### src/rtl/logistic_sweep_sequencer_pkg.sv
// Shared constants, FSM state type and the row-extraction helper used by the
// logistic-map bifurcation sweep sequencer.
//   X_W       state x width (fixed-point format of the function unit)
//   MU_W      mu width
//   CNT_W     warm-up / plot counter width
//   COORD_W   pixel column/row width
//   ROW_SHIFT row = x >> ROW_SHIFT
package logistic_sweep_sequencer_pkg;

  localparam int unsigned X_W       = 17;
  localparam int unsigned MU_W      = 18;
  localparam int unsigned CNT_W     = 9;
  localparam int unsigned COORD_W   = 10;
  localparam int unsigned ROW_SHIFT = 8;

  typedef enum logic [2:0] {
    IDLE,
    LOAD,
    WARM,
    PLOT,
    NEXT,
    FIN
  } sweep_state_t;

  // Plot row for a state value, zero-extended to the coordinate width.
  function automatic logic [COORD_W-1:0] row_of(input logic [X_W-1:0] x);
    logic [X_W-1:0] s;
    s = x >> ROW_SHIFT;
    return s[COORD_W-1:0];
  endfunction

endpackage

### src/rtl/logistic_sweep_sequencer_if.sv
// Pixel request handshake from the sweep sequencer to the frame-buffer writer.
//   px_valid  pixel request valid (master -> slave)
//   px_ready  writer accepts the pixel (slave -> master)
//   px_col    pixel column
//   px_row    pixel row
interface logistic_sweep_sequencer_if;
  import logistic_sweep_sequencer_pkg::*;

  logic               px_valid;
  logic               px_ready;
  logic [COORD_W-1:0] px_col;
  logic [COORD_W-1:0] px_row;

  modport master (output px_valid, output px_col, output px_row, input px_ready);
  modport slave  (input px_valid, input px_col, input px_row, output px_ready);

endinterface

### src/rtl/logistic_sweep_sequencer_mu_gen.sv
// Column counter and mu accumulator for the sweep.
//   CLK, RST     clock / synchronous active-low reset
//   load_i       start of sweep: column 0, mu = mu_start_i, latch mu_step_i
//   step_i       advance to next column: col+1, mu += latched step (mod 2^MU_W)
//   mu_start_i   mu for column 0
//   mu_step_i    mu increment per column
//   col_o        current column
//   mu_o         current mu (registered, drives the function unit directly)
//   last_o       current column is COLS-1
module logistic_sweep_sequencer_mu_gen
  import logistic_sweep_sequencer_pkg::*;
#(
  parameter int unsigned COLS = 640
) (
  input  logic               CLK,
  input  logic               RST,
  input  logic               load_i,
  input  logic               step_i,
  input  logic [MU_W-1:0]    mu_start_i,
  input  logic [MU_W-1:0]    mu_step_i,
  output logic [COORD_W-1:0] col_o,
  output logic [MU_W-1:0]    mu_o,
  output logic               last_o
);

  localparam logic [COORD_W-1:0] LAST_COL = COORD_W'(COLS - 1);

  logic [COORD_W-1:0] col_q;
  logic [MU_W-1:0]    mu_q;
  logic [MU_W-1:0]    step_q;

  always_ff @(posedge CLK) begin
    if (!RST) begin
      col_q  <= '0;
      mu_q   <= '0;
      step_q <= '0;
    end else if (load_i) begin
      col_q  <= '0;
      mu_q   <= mu_start_i;
      step_q <= mu_step_i;
    end else if (step_i) begin
      col_q  <= col_q + COORD_W'(1);
      mu_q   <= mu_q + step_q;
    end
  end

  assign col_o  = col_q;
  assign mu_o   = mu_q;
  assign last_o = (col_q == LAST_COL);

endmodule

### src/rtl/logistic_sweep_sequencer.sv
// Sequences an external combinational logistic-map unit to draw a bifurcation
// diagram: per column, reload x from the seed, run `warmup` discarded
// iterations, then emit `plot_n` pixels (col, x >> ROW_SHIFT).
//   CLK, RST   clock / synchronous active-low reset
//   start      begin a sweep (sampled only in IDLE)
//   mu_start   mu for column 0 (latched on start)
//   mu_step    mu increment per column (latched on start)
//   seed       initial x for every column (latched on start)
//   warmup     discarded iterations per column (latched on start)
//   plot_n     plotted iterations per column (latched on start)
//   fn_x       x operand to the function unit (registered)
//   fn_mu      mu operand to the function unit (registered)
//   fn_y       function result, combinational from fn_x/fn_mu
//   px         pixel handshake (master side)
//   busy       sweep in progress
//   done       one-cycle pulse when the sweep completes
module logistic_sweep_sequencer
  import logistic_sweep_sequencer_pkg::*;
#(
  parameter int unsigned COLS = 640
) (
  input  logic                         CLK,
  input  logic                         RST,
  input  logic                         start,
  input  logic [MU_W-1:0]              mu_start,
  input  logic [MU_W-1:0]              mu_step,
  input  logic [X_W-1:0]               seed,
  input  logic [CNT_W-1:0]             warmup,
  input  logic [CNT_W-1:0]             plot_n,
  output logic [X_W-1:0]               fn_x,
  output logic [MU_W-1:0]              fn_mu,
  input  logic [X_W-1:0]               fn_y,
  logistic_sweep_sequencer_if.master   px,
  output logic                         busy,
  output logic                         done
);

  sweep_state_t       state_q;
  logic [X_W-1:0]     fn_x_q;
  logic [X_W-1:0]     seed_q;
  logic [CNT_W-1:0]   warm_q;
  logic [CNT_W-1:0]   plot_q;
  logic [CNT_W-1:0]   wcnt_q;
  logic [CNT_W-1:0]   pcnt_q;
  logic               valid_q;
  logic [COORD_W-1:0] px_col_q;
  logic [COORD_W-1:0] px_row_q;
  logic               busy_q;
  logic               done_q;

  logic               mu_load;
  logic               mu_step_en;
  logic [COORD_W-1:0] col;
  logic               last_col;

  assign mu_load    = (state_q == IDLE) && start;
  assign mu_step_en = (state_q == NEXT) && !last_col;

  logistic_sweep_sequencer_mu_gen #(
    .COLS (COLS)
  ) u_mu_gen (
    .CLK        (CLK),
    .RST        (RST),
    .load_i     (mu_load),
    .step_i     (mu_step_en),
    .mu_start_i (mu_start),
    .mu_step_i  (mu_step),
    .col_o      (col),
    .mu_o       (fn_mu),
    .last_o     (last_col)
  );

  // px_row is updated together with fn_x so the row always reflects the
  // operand currently presented, without a combinational path to the port.
  always_ff @(posedge CLK) begin
    if (!RST) begin
      state_q  <= IDLE;
      fn_x_q   <= '0;
      seed_q   <= '0;
      warm_q   <= '0;
      plot_q   <= '0;
      wcnt_q   <= '0;
      pcnt_q   <= '0;
      valid_q  <= 1'b0;
      px_col_q <= '0;
      px_row_q <= '0;
      busy_q   <= 1'b0;
      done_q   <= 1'b0;
    end else begin
      done_q <= 1'b0;
      unique case (state_q)
        IDLE: begin
          if (start) begin
            seed_q  <= seed;
            warm_q  <= warmup;
            plot_q  <= plot_n;
            busy_q  <= 1'b1;
            state_q <= LOAD;
          end
        end
        LOAD: begin
          fn_x_q   <= seed_q;
          px_row_q <= row_of(seed_q);
          wcnt_q   <= '0;
          pcnt_q   <= '0;
          if (warm_q != '0) begin
            state_q <= WARM;
          end else if (plot_q != '0) begin
            state_q  <= PLOT;
            valid_q  <= 1'b1;
            px_col_q <= col;
          end else begin
            state_q <= NEXT;
          end
        end
        WARM: begin
          fn_x_q   <= fn_y;
          px_row_q <= row_of(fn_y);
          wcnt_q   <= wcnt_q + CNT_W'(1);
          if (wcnt_q == warm_q - CNT_W'(1)) begin
            if (plot_q != '0) begin
              state_q  <= PLOT;
              valid_q  <= 1'b1;
              px_col_q <= col;
            end else begin
              state_q <= NEXT;
            end
          end
        end
        PLOT: begin
          if (valid_q && px.px_ready) begin
            fn_x_q   <= fn_y;
            px_row_q <= row_of(fn_y);
            pcnt_q   <= pcnt_q + CNT_W'(1);
            if (pcnt_q == plot_q - CNT_W'(1)) begin
              valid_q <= 1'b0;
              state_q <= NEXT;
            end
          end
        end
        NEXT: begin
          if (last_col) begin
            state_q <= FIN;
            done_q  <= 1'b1;
            busy_q  <= 1'b0;
          end else begin
            state_q <= LOAD;
          end
        end
        FIN: begin
          state_q <= IDLE;
        end
        default: begin
          state_q <= IDLE;
        end
      endcase
    end
  end

  assign fn_x        = fn_x_q;
  assign px.px_valid = valid_q;
  assign px.px_col   = px_col_q;
  assign px.px_row   = px_row_q;
  assign busy        = busy_q;
  assign done        = done_q;

endmodule
### src/flat_wrapper.sv
// flat-port wrapper written by rule: the top's interface ports become plain ports
module logistic_sweep_sequencer_flat import logistic_sweep_sequencer_pkg::*;
#(
  parameter int unsigned COLS = 640
)
  (CLK, RST, start, mu_start, mu_step, seed, warmup, plot_n, fn_x, fn_mu, fn_y, busy, done, px_px_valid, px_px_col, px_px_row, px_px_ready);
  logistic_sweep_sequencer_if px_i ();
  input  logic CLK;
  input  logic RST;
  input  logic start;
  input  logic [MU_W-1:0] mu_start;
  input  logic [MU_W-1:0] mu_step;
  input  logic [X_W-1:0] seed;
  input  logic [CNT_W-1:0] warmup;
  input  logic [CNT_W-1:0] plot_n;
  output logic [X_W-1:0] fn_x;
  output logic [MU_W-1:0] fn_mu;
  input  logic [X_W-1:0] fn_y;
  output logic busy;
  output logic done;
  output wire logic [$bits(px_i.px_valid)-1:0] px_px_valid;
  output wire logic [$bits(px_i.px_col)-1:0] px_px_col;
  output wire logic [$bits(px_i.px_row)-1:0] px_px_row;
  input wire logic [$bits(px_i.px_ready)-1:0] px_px_ready;
  assign px_px_valid = px_i.px_valid;
  assign px_px_col = px_i.px_col;
  assign px_px_row = px_i.px_row;
  assign px_i.px_ready = px_px_ready;
  logistic_sweep_sequencer #(.COLS(COLS)) u_core (.CLK(CLK), .RST(RST), .start(start), .mu_start(mu_start), .mu_step(mu_step), .seed(seed), .warmup(warmup), .plot_n(plot_n), .fn_x(fn_x), .fn_mu(fn_mu), .fn_y(fn_y), .px(px_i), .busy(busy), .done(done));
endmodule
### config.mk
export PLATFORM = asap7
export DESIGN_NAME = logistic_sweep_sequencer_flat
export DESIGN_NICKNAME = d
export VERILOG_FILES = /design/src/rtl/logistic_sweep_sequencer_pkg.sv /design/src/rtl/logistic_sweep_sequencer_if.sv /design/src/rtl/logistic_sweep_sequencer_mu_gen.sv /design/src/rtl/logistic_sweep_sequencer.sv /design/src/flat_wrapper.sv
export SDC_FILE = /design/constraint.sdc
export NUM_CORES = 1
export LEC_CHECK = 0
export BUFFER_PORTS_ARGS = -buffer_cell BUFx4_ASAP7_75t_R
export CAP_MARGIN = 15
export CORE_ASPECT_RATIO = 0.7
export CORE_UTILIZATION = 57
export CORNER = BC
export DETAILED_ROUTE_END_ITERATION = 10
export PLACE_DENSITY = 0.9
export SLEW_MARGIN = 20
export SYNTH_ARGS = -nofsm -noshare
export SYNTH_HDL_FRONTEND = slang
export SYNTH_HIERARCHICAL = 1
export SYNTH_MINIMUM_KEEP_SIZE = 0
export SYNTH_SLANG_ARGS = --single-unit
### constraint.sdc
# times in ps, capacitances in fF
create_clock -name CLK -period 320 [get_ports CLK]
set_clock_uncertainty 5 [all_clocks]
set_input_delay 48 -clock CLK [delete_from_list [all_inputs] [get_ports CLK]]
set_output_delay 48 -clock CLK [all_outputs]
set_load 5 [all_outputs]
==> results of run 1 <==
## per-stage QoR
stage               setup slack [ps]  power [mW]  hold slack, ps  util [%]  area, um^2
floorplan                      14.04       2.395           41.23         -       110.4
global placement               23.24       2.606           42.49     66.19       124.4
detailed placement             18.68       2.626           42.84     66.19       124.4
CTS                            22.20       3.356           2.902     69.47       130.6
global route                   14.33       3.458         0.08272     70.17       131.9
finish                         20.15       3.366           2.931     70.17       131.9
## routing by layer
metal | routed length (um) | GRT usage [%] | part of all wire [%]
M2 | 852 | 25.22 | 38
M3 | 1044 | 19.93 | 47
M4 | 226 | 3.700 | 10
M5 | 96 | 3.185 | 4.3
M6 | 0 | 0 | 0
M7 | 0 | 0 | 0
## state kept, by name, indices dropped and copies added (netlist names)
| register | cells |
|---|---|
| u_core/busy | 1 |
| u_core/done | 1 |
| u_core/fn_x | 16 |
| u_core/pcnt_q | 9 |
| u_core/plot_q | 9 |
| u_core/px.px_col | 10 |
| u_core/px.px_row | 1 |
| u_core/px.px_valid | 1 |
| u_core/seed_q | 17 |
| u_core/state_q | 3 |
| u_core/u_mu_gen/col_o | 10 |
| u_core/u_mu_gen/mu_o | 18 |
| u_core/u_mu_gen/step_q | 18 |
| u_core/warm_q | 9 |
| u_core/wcnt_q | 9 |
## logic make-up (layout without fill, tap and decap cells)
group,count (synthesis),count (layout),synth area share [%]
compound gates,223,223,23.29
xor+xnor,68,68,10.02
fa+ha+maj,15,15,1.848
buf+inv,151,302,7.961
flops,132,132,34.86
other cells,1,1,0.03961
simple gates,266,266,21.98
## cells in the final DEF (no fill, tap or decap), types with 3 or more instances in the layout
master    Yosys  layout
BUFx4         0     149
XNOR2x1      11      11
NAND3x1       3       3
AO21x1       48      48
XOR2x2       27      27
OR3x1        23      23
BUFx2        49      19
XNOR2x2      30      30
DFFHQNx1    132     132
INVx1        90      90
INVx3         0       3
AND3x1       28      28
OR2x2        21      21
AND4x1        5       5
AND2x2       36      36
AO32x1        6       6
OA21x2       19      19
OA211x2     102     102
AO221x1       4       4
BUFx3         4      10
NAND2x1     102     101
INVx5         0       4
AO22x1        9       9
OAI21x1      11      11
NOR2x1       25      25
OR4x1        12      12
AOI21x1       7       7
MAJx2        14      14
BUFx10        0      16
OA31x2        3       3
## power by group through the flow
stage | sequential (mW) | clock [mW] | combinational (mW)
global route | 1.08 | 0.762 | 1.61
global placement | 1.09 | 0 | 1.52
floorplan | 1.05 | 0 | 1.34
CTS | 1.07 | 0.740 | 1.54
detailed placement | 1.09 | 0 | 1.53
finish | 1.07 | 0.738 | 1.56
## worst register-to-register path: stages, from the launching register on
cell      delay, ps
DFFHQNx1         44
INVx1            18
OR4x1            16
OR4x1            13
INVx1             8
OR3x1            20
INVx1            14
INVx4            12
OR3x1            24
OR4x1            36
OR3x1            27
OR2x2            24
OAI21x1          12
AND3x2           21
## what timing repair did
| item | in CTS | in global routing |
|---|---|---|
| hold buffers | 0 | 18 |
| endpoints found under the hold margin | 0 | 18 |
| gates resized for setup | 0 | 0 |
## final cells by class
| class | count | area [um^2] | share of cell area [%] |
|---|---|---|---|
| clock buffer | 22 | 4.782 | 3.625 |
| clock inverter | 10 | 1.385 | 1.050 |
| inverter | 93 | 4.170 | 3.161 |
| multi-input combinational | 572 | 63.16 | 47.88 |
| sequential | 132 | 38.49 | 29.18 |
| tap | 84 | 2.449 | 1.857 |
| tie | 1 | 0.04374 | 0.03316 |
| timing repair buffer | 177 | 17.44 | 13.22 |
## path summary, 6_finish.rpt
check | startpoint | to | slack (ps)
worst max-delay path | u_core/u_mu_gen/col_o[8]$_SDFFE_PP0P_ | u_core/u_mu_gen/col_o[9]$_SDFFE_PP0P_ | 20
worst min-delay path | seed[16] | u_core/seed_q[16]$_SDFFE_PN0P_ | 3
worst max register to register | u_core/u_mu_gen/col_o[8]$_SDFFE_PP0P_ | u_core/u_mu_gen/col_o[9]$_SDFFE_PP0P_ | 20
worst min register to register | u_core/u_mu_gen/col_o[7]$_SDFFE_PP0P_ | u_core/u_mu_gen/col_o[7]$_SDFFE_PP0P_ | 44
==> impl_metrics.py, run 1 <==
metrics = {
    "yosys": {
        "synth_top_area_cell": "DFFHQNx1",
        "synth_area_um2": 110.4,
        "syn_nets": 949,
        "synth_area_leaders": "DFFHQNx1 35%, OA211x2 11%, NAND2x1 8.1%",
        "synth_warnings": 34,
        "synth_seq_cells": 132,
        "yosysMostFrequentCell": "DFFHQNx1",
        "yosysSeqAreaShare_pct": 34.86,
        "synth_async_sr_flop_share_pct": 0,
        "syn_inst": 856,
        "synth_flop_cell": "DFFHQNx1",
        "synth.avg_cell_area_um2": 0.1290,
        "synth_common_cells": "132 x DFFHQNx1, 102 x NAND2x1, 102 x OA211x2, 90 x INVx1, 49 x BUFx2",
        "synth.distinct_cells": 51,
        "synth_top_area_share_pct": 34.86,
    },
    "global_routing": {
        "grt_max_degree": 81,
        "grt_usage_pct": 10.63,
        "grt_pass1_wl_um": 3493,
        "grt_pass1_vias": 7481,
        "grt_overflow": 0,
    },
    "layout": {
        "fill_cells": 916,
        "area_growth_syn_to_layout_pct": 19.46,
        "layout.nets": 1087,
        "fin_cells": 1091,
        "n_antenna_cell": 0,
        "drive_above_1_share_pct": 47.77,
    },
    "pwr": {
        "p_per_area_nw_per_um2": 25520,
        "pwr-share-clk_pct": 21.9,
        "max-vdd-ir-drop_mv": 15.51,
        "seqPwrFrac_pct": 31.9,
        "switchingPower_mw": 1.197,
        "p_int_mw": 2.170,
        "power_leakage_nw": 89.01,
        "combPwrFrac_pct": 46.2,
        "switching_share_pct": 35.55,
    },
    "floorplanning": {
        "dieHeight_um": 13.65,
        "initial_core_util_pct": 58.74,
        "dieArea_um2": 254.3,
        "die_w_um": 18.64,
        "coreArea_um2": 188.0,
        "ios": 150,
        "rows": 42,
    },
    "timing": {
        "fin_setup_tns_ps": 0,
        "final-hold-violation-count": 0,
        "drv_slew": 0,
        "finalCritPeriodShare_pct": 93.70,
        "worst_pin_slew_ps": 214.1,
        "setup_viol_count_final": 0,
        "max_clock_freq_mhz": 3335,
        "max_slew_margin_pct": 33.08,
        "rsz0062_at_grt": "no",
        "finalCriticalPeriod_ps": 299.9,
    },
    "clock_tree": {
        "cts_buffers": 17,
        "cts_root_buffer": "BUFx4",
        "cts_tree": "built",
        "cts_buffer_depth": 2,
        "h-tree-depth": 4,
        "clock_sinks": 132,
        "post-cts-setup-buffers": 0,
        "clk_latency_ps": 66,
        "cts.clk_slew.worst_paths_ps": 12,
    },
    "run_status": {
        "outcome": "finished, final reports clean",
    },
    "min_path": {
        "hold_path_depth": 2,
        "hp-class": "primary input to flip-flop",
    },
    "place": {
        "routabilityCongestion": 0.5676,
        "dp_hpwl_um": 1595,
        "portBuffers": 148,
        "dp.cells": 1041,
    },
    "setup_path": {
        "crit_path_start_kind": "flip-flop",
        "required_ps": 371,
        "end_kind": "flip-flop",
        "max_stage_delay_ps": 44,
        "reg2reg_depth": 13,
        "cp.arrival_ps": 351,
        "cp_cell_sequence": "INVx1 -> OR4x1 -> OR4x1 -> INVx1 -> OR3x1 -> INVx1 -> INVx4 -> OR3x1 -> OR4x1 -> OR3x1 -> OR2x2 -> OAI21x1 -> AND3x2",
        "cp_slowest_cell": "DFFHQNx1",
        "cp_num_cells": 13,
        "worst-path-buf-inv": 4,
        "cp_max_fo": 9,
        "crit_family": "simple AND/OR/NAND/NOR gates",
        "worstSetupPathType": "flip-flop to flip-flop",
    },
    "detailed_routing": {
        "dr.first_iter.drc_count": 314,
        "drt-total-wl_um": 2220,
        "routedWlPerCell_um": 2.035,
        "num_vias": 8139,
        "drt_first_pass_iters": 4,
        "ant_nets": 0,
        "drc": 0,
        "via_per_inst": 7.460,
    },
    "run": {
        "drv_cap": 0,
    },
}
No activity file was read; power rests on OpenSTA's default activity.
==> inputs of run 2 (changes only) <==
--- a/config.mk
+++ b/config.mk
@@ -5,13 +5,14 @@
 export SDC_FILE = /design/constraint.sdc
 export NUM_CORES = 1
 export LEC_CHECK = 0
-export BUFFER_PORTS_ARGS = -buffer_cell BUFx4_ASAP7_75t_R
 export CAP_MARGIN = 15
 export CORE_ASPECT_RATIO = 0.7
-export CORE_UTILIZATION = 57
+export CORE_UTILIZATION = 60
 export CORNER = BC
 export DETAILED_ROUTE_END_ITERATION = 10
-export PLACE_DENSITY = 0.9
+export DONT_BUFFER_PORTS = 1
+export PLACE_DENSITY = 0.86
+export SETUP_SLACK_MARGIN = 30.0
 export SLEW_MARGIN = 20
 export SYNTH_ARGS = -nofsm -noshare
 export SYNTH_HDL_FRONTEND = slang
==> impl_metrics.py, run 2 (synthesis gave the netlist of run 1 again) <==
metrics = {
    "pwr": {
        "p_per_area_nw_per_um2": 25800,
        "max-vdd-ir-drop_mv": 14.95,
        "power_leakage_nw": 83.83,
    },
    "timing": {
        "rsz0062_at_grt": "no",
        "fin_setup_tns_ps": 0,
        "finalCritPeriodShare_pct": 89.49,
        "max_slew_margin_pct": 62.90,
        "setup_viol_count_final": 0,
        "worst_slack_ps": 33.63,
        "max_clock_freq_mhz": 3492,
        "finalCriticalPeriod_ps": 286.4,
        "drv_slew": 0,
        "worst_pin_slew_ps": 118.7,
        "final-hold-violation-count": 0,
    },
    "global_routing": {
        "grt_pass1_vias": 7063,
        "grt_usage_pct": 10.81,
        "grt_overflow": 0,
        "grt_pass1_wl_um": 3404,
        "grt_max_degree": 69,
        "grt-busiest-layer": "M2",
        "m4_usage_pct": 3.824,
        "m3_usage_pct": 19.48,
        "m2_usage_pct": 26.37,
    },
    "layout": {
        "drive_above_1_share_pct": 46.46,
        "area_growth_syn_to_layout_pct": 13.37,
        "n_antenna_cell": 0,
        "layout.nets": 1060,
        "fill_cells": 832,
        "layout_common_cells": "131 x DFFHQNx1, 129 x BUFx2, 102 x OA211x2",
        "fin_cells": 1057,
        "layout_commonest_cell": "DFFHQNx1",
    },
    "setup_path": {
        "crit_start": "u_core/u_mu_gen/col_o[8]$_SDFFE_PP0P_",
        "required_ps": 370,
        "end_kind": "flip-flop",
        "r2r-start": "u_core/u_mu_gen/col_o[8]$_SDFFE_PP0P_",
        "crit_path_start_kind": "flip-flop",
        "reg2reg_depth": 13,
        "cp_max_fo": 5,
        "cp.arrival_ps": 337,
        "worstSetupPathType": "flip-flop to flip-flop",
        "cp-endpoint": "u_core/u_mu_gen/col_o[9]$_SDFFE_PP0P_",
        "r2r_slack_ps": 34,
        "r2r-end": "u_core/u_mu_gen/col_o[9]$_SDFFE_PP0P_",
    },
    "place": {
        "dp_hpwl_um": 1478,
        "dp.cells": 891,
        "portBuffers": 0,
        "routabilityCongestion": 0.5672,
        "dp_slack_ps": 22.59,
    },
    "clock_tree": {
        "cts.clk_slew.worst_paths_ps": 11,
        "cts_buffers": 17,
        "h-tree-depth": 4,
        "cts_root_buffer": "BUFx4",
        "cts_tree": "built",
        "cts_buffer_depth": 2,
        "clock_sinks": 132,
        "clk_latency_ps": 62,
    },
    "detailed_routing": {
        "routedWlPerCell_um": 2.135,
        "dr.first_iter.drc_count": 177,
        "drt-total-wl_um": 2257,
        "num_vias": 8059,
        "drc": 0,
        "ant_nets": 0,
        "via_per_inst": 7.624,
        "drt_first_pass_iters": 4,
    },
    "floorplanning": {
        "ios": 150,
        "initial_core_util_pct": 61.78,
        "coreArea_um2": 178.7,
        "rows": 41,
        "dieHeight_um": 13.35,
        "dieArea_um2": 243.2,
        "die_w_um": 18.21,
    },
    "min_path": {
        "hp-class": "primary input to flip-flop",
    },
    "run": {
        "drv_cap": 0,
    },
    "run_status": {
        "outcome": "finished, final reports clean",
    },
}
-- run 2: timing repair --
action | CTS | global route
resized for setup | 0 | 1
pin swaps | 0 | 4
setup endpoints to repair | 1 | 2
setup buffers | 1 | 10
endpoints found under the hold margin | 86 | 49
hold buffers | 79 | 49
-- run 2: final cells by class --
type	count	area [um^2]	share of cell area [%]
clock buffer	27	5.511	4.402
sequential	132	38.51	30.76
multi-input combinational	572	63.18	50.46
timing repair buffer	150	11.37	9.084
tap	82	2.391	1.910
tie	1	0.04374	0.03494
inverter	93	4.199	3.354
-- run 2: worst max-delay path, stage by stage (launching register included) --
cell and delay (ps):
DFFHQNx1 41, INVx2 10, OR4x1 14, OR4x1 12, INVx1 7, OR3x1 22, INVx2 10, INVx4 7
OR3x2 29, OR4x1 35, OR3x1 26, OR2x2 24, OR3x1 22, AND3x2 13
-- run 2: metrics by stage --
| step | utilization [%] | cell area (um^2) | total power, mW | hold WS (ps) |
|---|---|---|---|---|
| after global routing | 70.05 | 125.2 | 3.320 | -0.1113 |
| after CTS | 67.55 | 120.7 | 3.208 | 0.02055 |
| after floorplan | - | 110.5 | 2.395 | 41.23 |
| final | 70.05 | 125.2 | 3.230 | 1.138 |
| after detailed placement | 61.20 | 109.4 | 2.454 | 43.18 |
| after global placement | 61.20 | 109.4 | 2.442 | 42.29 |
-- run 2: how the worst min path moves through the flow --
stage,start,end,slack [ps],cells after the start
floorplan,u_core/u_mu_gen/col_o[7]$_SDFFE_PP0P_,u_core/u_mu_gen/col_o[7]$_SDFFE_PP0P_,41,2
global placement,u_core/u_mu_gen/col_o[7]$_SDFFE_PP0P_,u_core/u_mu_gen/col_o[7]$_SDFFE_PP0P_,42,2
detailed placement,u_core/u_mu_gen/col_o[7]$_SDFFE_PP0P_,u_core/u_mu_gen/col_o[7]$_SDFFE_PP0P_,43,2
CTS,seed[5],u_core/seed_q[5]$_SDFFE_PN0P_,0.02,2
global route,mu_step[17],u_core/u_mu_gen/step_q[17]$_SDFFE_PN0P_,-0.1,2
finish,RST,u_core/u_mu_gen/step_q[11]$_SDFFE_PN0P_,1,1
-- run 2: where the power goes --
group | switching, mW | internal, mW
Combinational | 0.707 | 0.727
Clock | 0.242 | 0.480
Sequential | 0.185 | 0.889
-- run 2: routing by layer --
layer	routed length, um	up-vias
M7	0	-
M4	235	128
M2	878	4283
M5	115	0
M6	0	0
M3	1027	520
M1	-	3128
==> inputs of run 3 (changes only) <==
--- a/config.mk
+++ b/config.mk
@@ -16,6 +16,4 @@
 export SLEW_MARGIN = 20
 export SYNTH_ARGS = -nofsm -noshare
 export SYNTH_HDL_FRONTEND = slang
-export SYNTH_HIERARCHICAL = 1
-export SYNTH_MINIMUM_KEEP_SIZE = 0
 export SYNTH_SLANG_ARGS = --single-unit
==> impl_metrics.py, run 3 <==
metrics = {
    "run_status": {
        "outcome": "finished, final reports clean",
    },
    "global_routing": {
        "grt_max_degree": 91,
        "grt_usage_pct": 11.31,
        "grt_overflow": 0,
        "grt_pass1_wl_um": 3610,
        "grt_pass1_vias": 7208,
    },
    "floorplanning": {
        "initial_core_util_pct": 61.80,
        "coreArea_um2": 179.3,
        "rows": 41,
        "ios": 150,
        "dieArea_um2": 243.9,
        "die_w_um": 18.24,
        "dieHeight_um": 13.37,
    },
    "detailed_routing": {
        "via_per_inst": 7.860,
        "num_vias": 8339,
        "dr.first_iter.drc_count": 232,
        "drc": 0,
        "ant_nets": 0,
        "drt-total-wl_um": 2354,
        "drt_first_pass_iters": 4,
        "routedWlPerCell_um": 2.219,
    },
    "layout": {
        "area_growth_syn_to_layout_pct": 13.31,
        "drive_above_1_share_pct": 44.84,
        "n_antenna_cell": 0,
        "layout_commonest_cell": "DFFHQNx1",
        "fin_cells": 1061,
        "layout.nets": 1059,
        "layout_common_cells": "131 x DFFHQNx1, 118 x BUFx2, 107 x OA211x2",
    },
    "setup_path": {
        "r2r-start": "u_core.warm_q[0]$_SDFFE_PN0P_",
        "end_kind": "flip-flop",
        "cp_max_fo": 10,
        "r2r_slack_ps": 36,
        "cp.arrival_ps": 333,
        "crit_start": "u_core.warm_q[0]$_SDFFE_PN0P_",
        "crit_path_start_kind": "flip-flop",
        "worstSetupPathType": "flip-flop to flip-flop",
        "cp-endpoint": "u_core.px.px_col[2]$_SDFFE_PN0P_",
        "r2r-end": "u_core.px.px_col[2]$_SDFFE_PN0P_",
        "reg2reg_depth": 8,
        "required_ps": 368,
    },
    "clock_tree": {
        "cts_buffer_depth": 2,
        "cts_buffers": 17,
        "cts.clk_slew.worst_paths_ps": 13,
        "cts_tree": "built",
        "h-tree-depth": 4,
        "cts_root_buffer": "BUFx4",
        "clk_latency_ps": 64,
        "clock_sinks": 132,
    },
    "yosys": {
        "synth_area_leaders": "DFFHQNx1 35%, OA211x2 11%, NAND2x1 7.9%",
        "synth_top_area_cell": "DFFHQNx1",
        "synth_async_sr_flop_share_pct": 0,
        "yosysMostFrequentCell": "DFFHQNx1",
        "synth_area_um2": 110.8,
        "synth.distinct_cells": 34,
        "yosysSeqAreaShare_pct": 34.73,
        "synth_common_cells": "132 x DFFHQNx1, 107 x OA211x2, 100 x NAND2x1, 85 x INVx1, 67 x BUFx2",
        "syn_nets": 977,
        "syn_inst": 884,
        "synth_seq_cells": 132,
        "synth_top_area_share_pct": 34.73,
        "synth_flop_cell": "DFFHQNx1",
        "synth.avg_cell_area_um2": 0.1254,
        "synth_warnings": 1,
    },
    "timing": {
        "max_clock_freq_mhz": 3516,
        "max_slew_margin_pct": 60.30,
        "final-hold-violation-count": 0,
        "worst_pin_slew_ps": 127.0,
        "finalCriticalPeriod_ps": 284.4,
        "finalCritPeriodShare_pct": 88.89,
        "setup_viol_count_final": 0,
        "rsz0062_at_grt": "yes",
        "drv_slew": 0,
        "fin_setup_tns_ps": 0,
    },
    "place": {
        "dp.cells": 907,
        "dp_hpwl_um": 1553,
        "routabilityCongestion": 0.5635,
        "portBuffers": 0,
    },
    "pwr": {
        "power_leakage_nw": 84.58,
        "p_per_area_nw_per_um2": 28100,
        "max-vdd-ir-drop_mv": 15.14,
    },
    "run": {
        "drv_cap": 0,
    },
    "min_path": {
        "hp-class": "primary input to flip-flop",
    },
}
run 3: critical path, stage by stage (launching register included):
cell and delay [ps]:
DFFHQNx1 52, AND5x1 41, AND4x1 29, XNOR2x2 26, OR5x1 34, OAI21x1 24, BUFx3 26, AO21x1 14
OA211x2 19
run 3: kinds of logic (layout without fill, tap and decap cells):
kind of cell | after synthesis | in the layout | share of synthesized area, %
AOI/OAI and AO/OA | 211 | 211 | 21.19
xor gates and xnor gates | 60 | 60 | 8.683
adders and majority gates | 12 | 12 | 1.487
buffers and inverters | 154 | 249 | 7.920
DFF | 132 | 132 | 34.73
other | 1 | 1 | 0.03947
and+or+nand+nor | 314 | 314 | 25.94
run 3: timing repair:
action,4_1_cts,5_1_grt
setup buffers,0,4
hold buffers,97,21
resized for setup,0,2
hold endpoints to repair,69,24
endpoints found under the setup margin,0,2
run 3: how the worst min path moves through the flow:
stage	startpoint	end	depth (start not counted)
final	fn_y[4]	u_core.fn_x[4]$_SDFFE_PN0P_	2
after floorplan	u_core.wcnt_q[8]$_SDFFE_PN0P_	u_core.wcnt_q[8]$_SDFFE_PN0P_	1
after CTS	fn_y[9]	u_core.fn_x[9]$_SDFFE_PN0P_	2
after global placement	u_core.wcnt_q[8]$_SDFFE_PN0P_	u_core.wcnt_q[8]$_SDFFE_PN0P_	1
after global routing	fn_y[4]	u_core.fn_x[4]$_SDFFE_PN0P_	2
after detailed placement	u_core.wcnt_q[8]$_SDFFE_PN0P_	u_core.wcnt_q[8]$_SDFFE_PN0P_	1
run 3: metrics by stage:
stage | power [mW] | setup WS (ps) | instance area [um^2] | hold slack, ps | util (%)
after floorplan | 2.568 | 37.51 | 110.8 | 35.12 | -
after global placement | 2.623 | 37.13 | 109.2 | 37.66 | 60.89
after detailed placement | 2.639 | 34.55 | 109.2 | 38.18 | 60.89
after CTS | 3.507 | 33.54 | 123.7 | 0.03492 | 68.95
after global routing | 3.626 | 28.68 | 125.6 | 0.06143 | 70.02
final | 3.529 | 35.56 | 125.6 | 3.613 | 70.02
run 3: report_power, final:
group / leakage, nW / switching, mW / internal [mW]
logic: 57.1 / 0.812 / 0.792
registers: 21.5 / 0.195 / 0.923
clock network: 6.01 / 0.312 / 0.495
run 3: routing by layer:
metal	vias up	GRT usage (%)	routed length (um)
M1	3168	-	-
M2	4467	28.86	933
M3	602	19.48	1025
M4	102	3.523	295
M5	0	3.939	100
M6	0	0	0
M7	-	0	0
run 3: layout make-up:
class | count | area [um^2]
fill | 815 | 53.76
sequential | 132 | 38.51
clock buffer | 22 | 5.234
clock inverter | 10 | 2.143
timing repair buffer | 132 | 9.944
multi-input combinational | 597 | 63.60
tie | 1 | 0.04374
inverter | 85 | 3.718
tap | 82 | 2.391
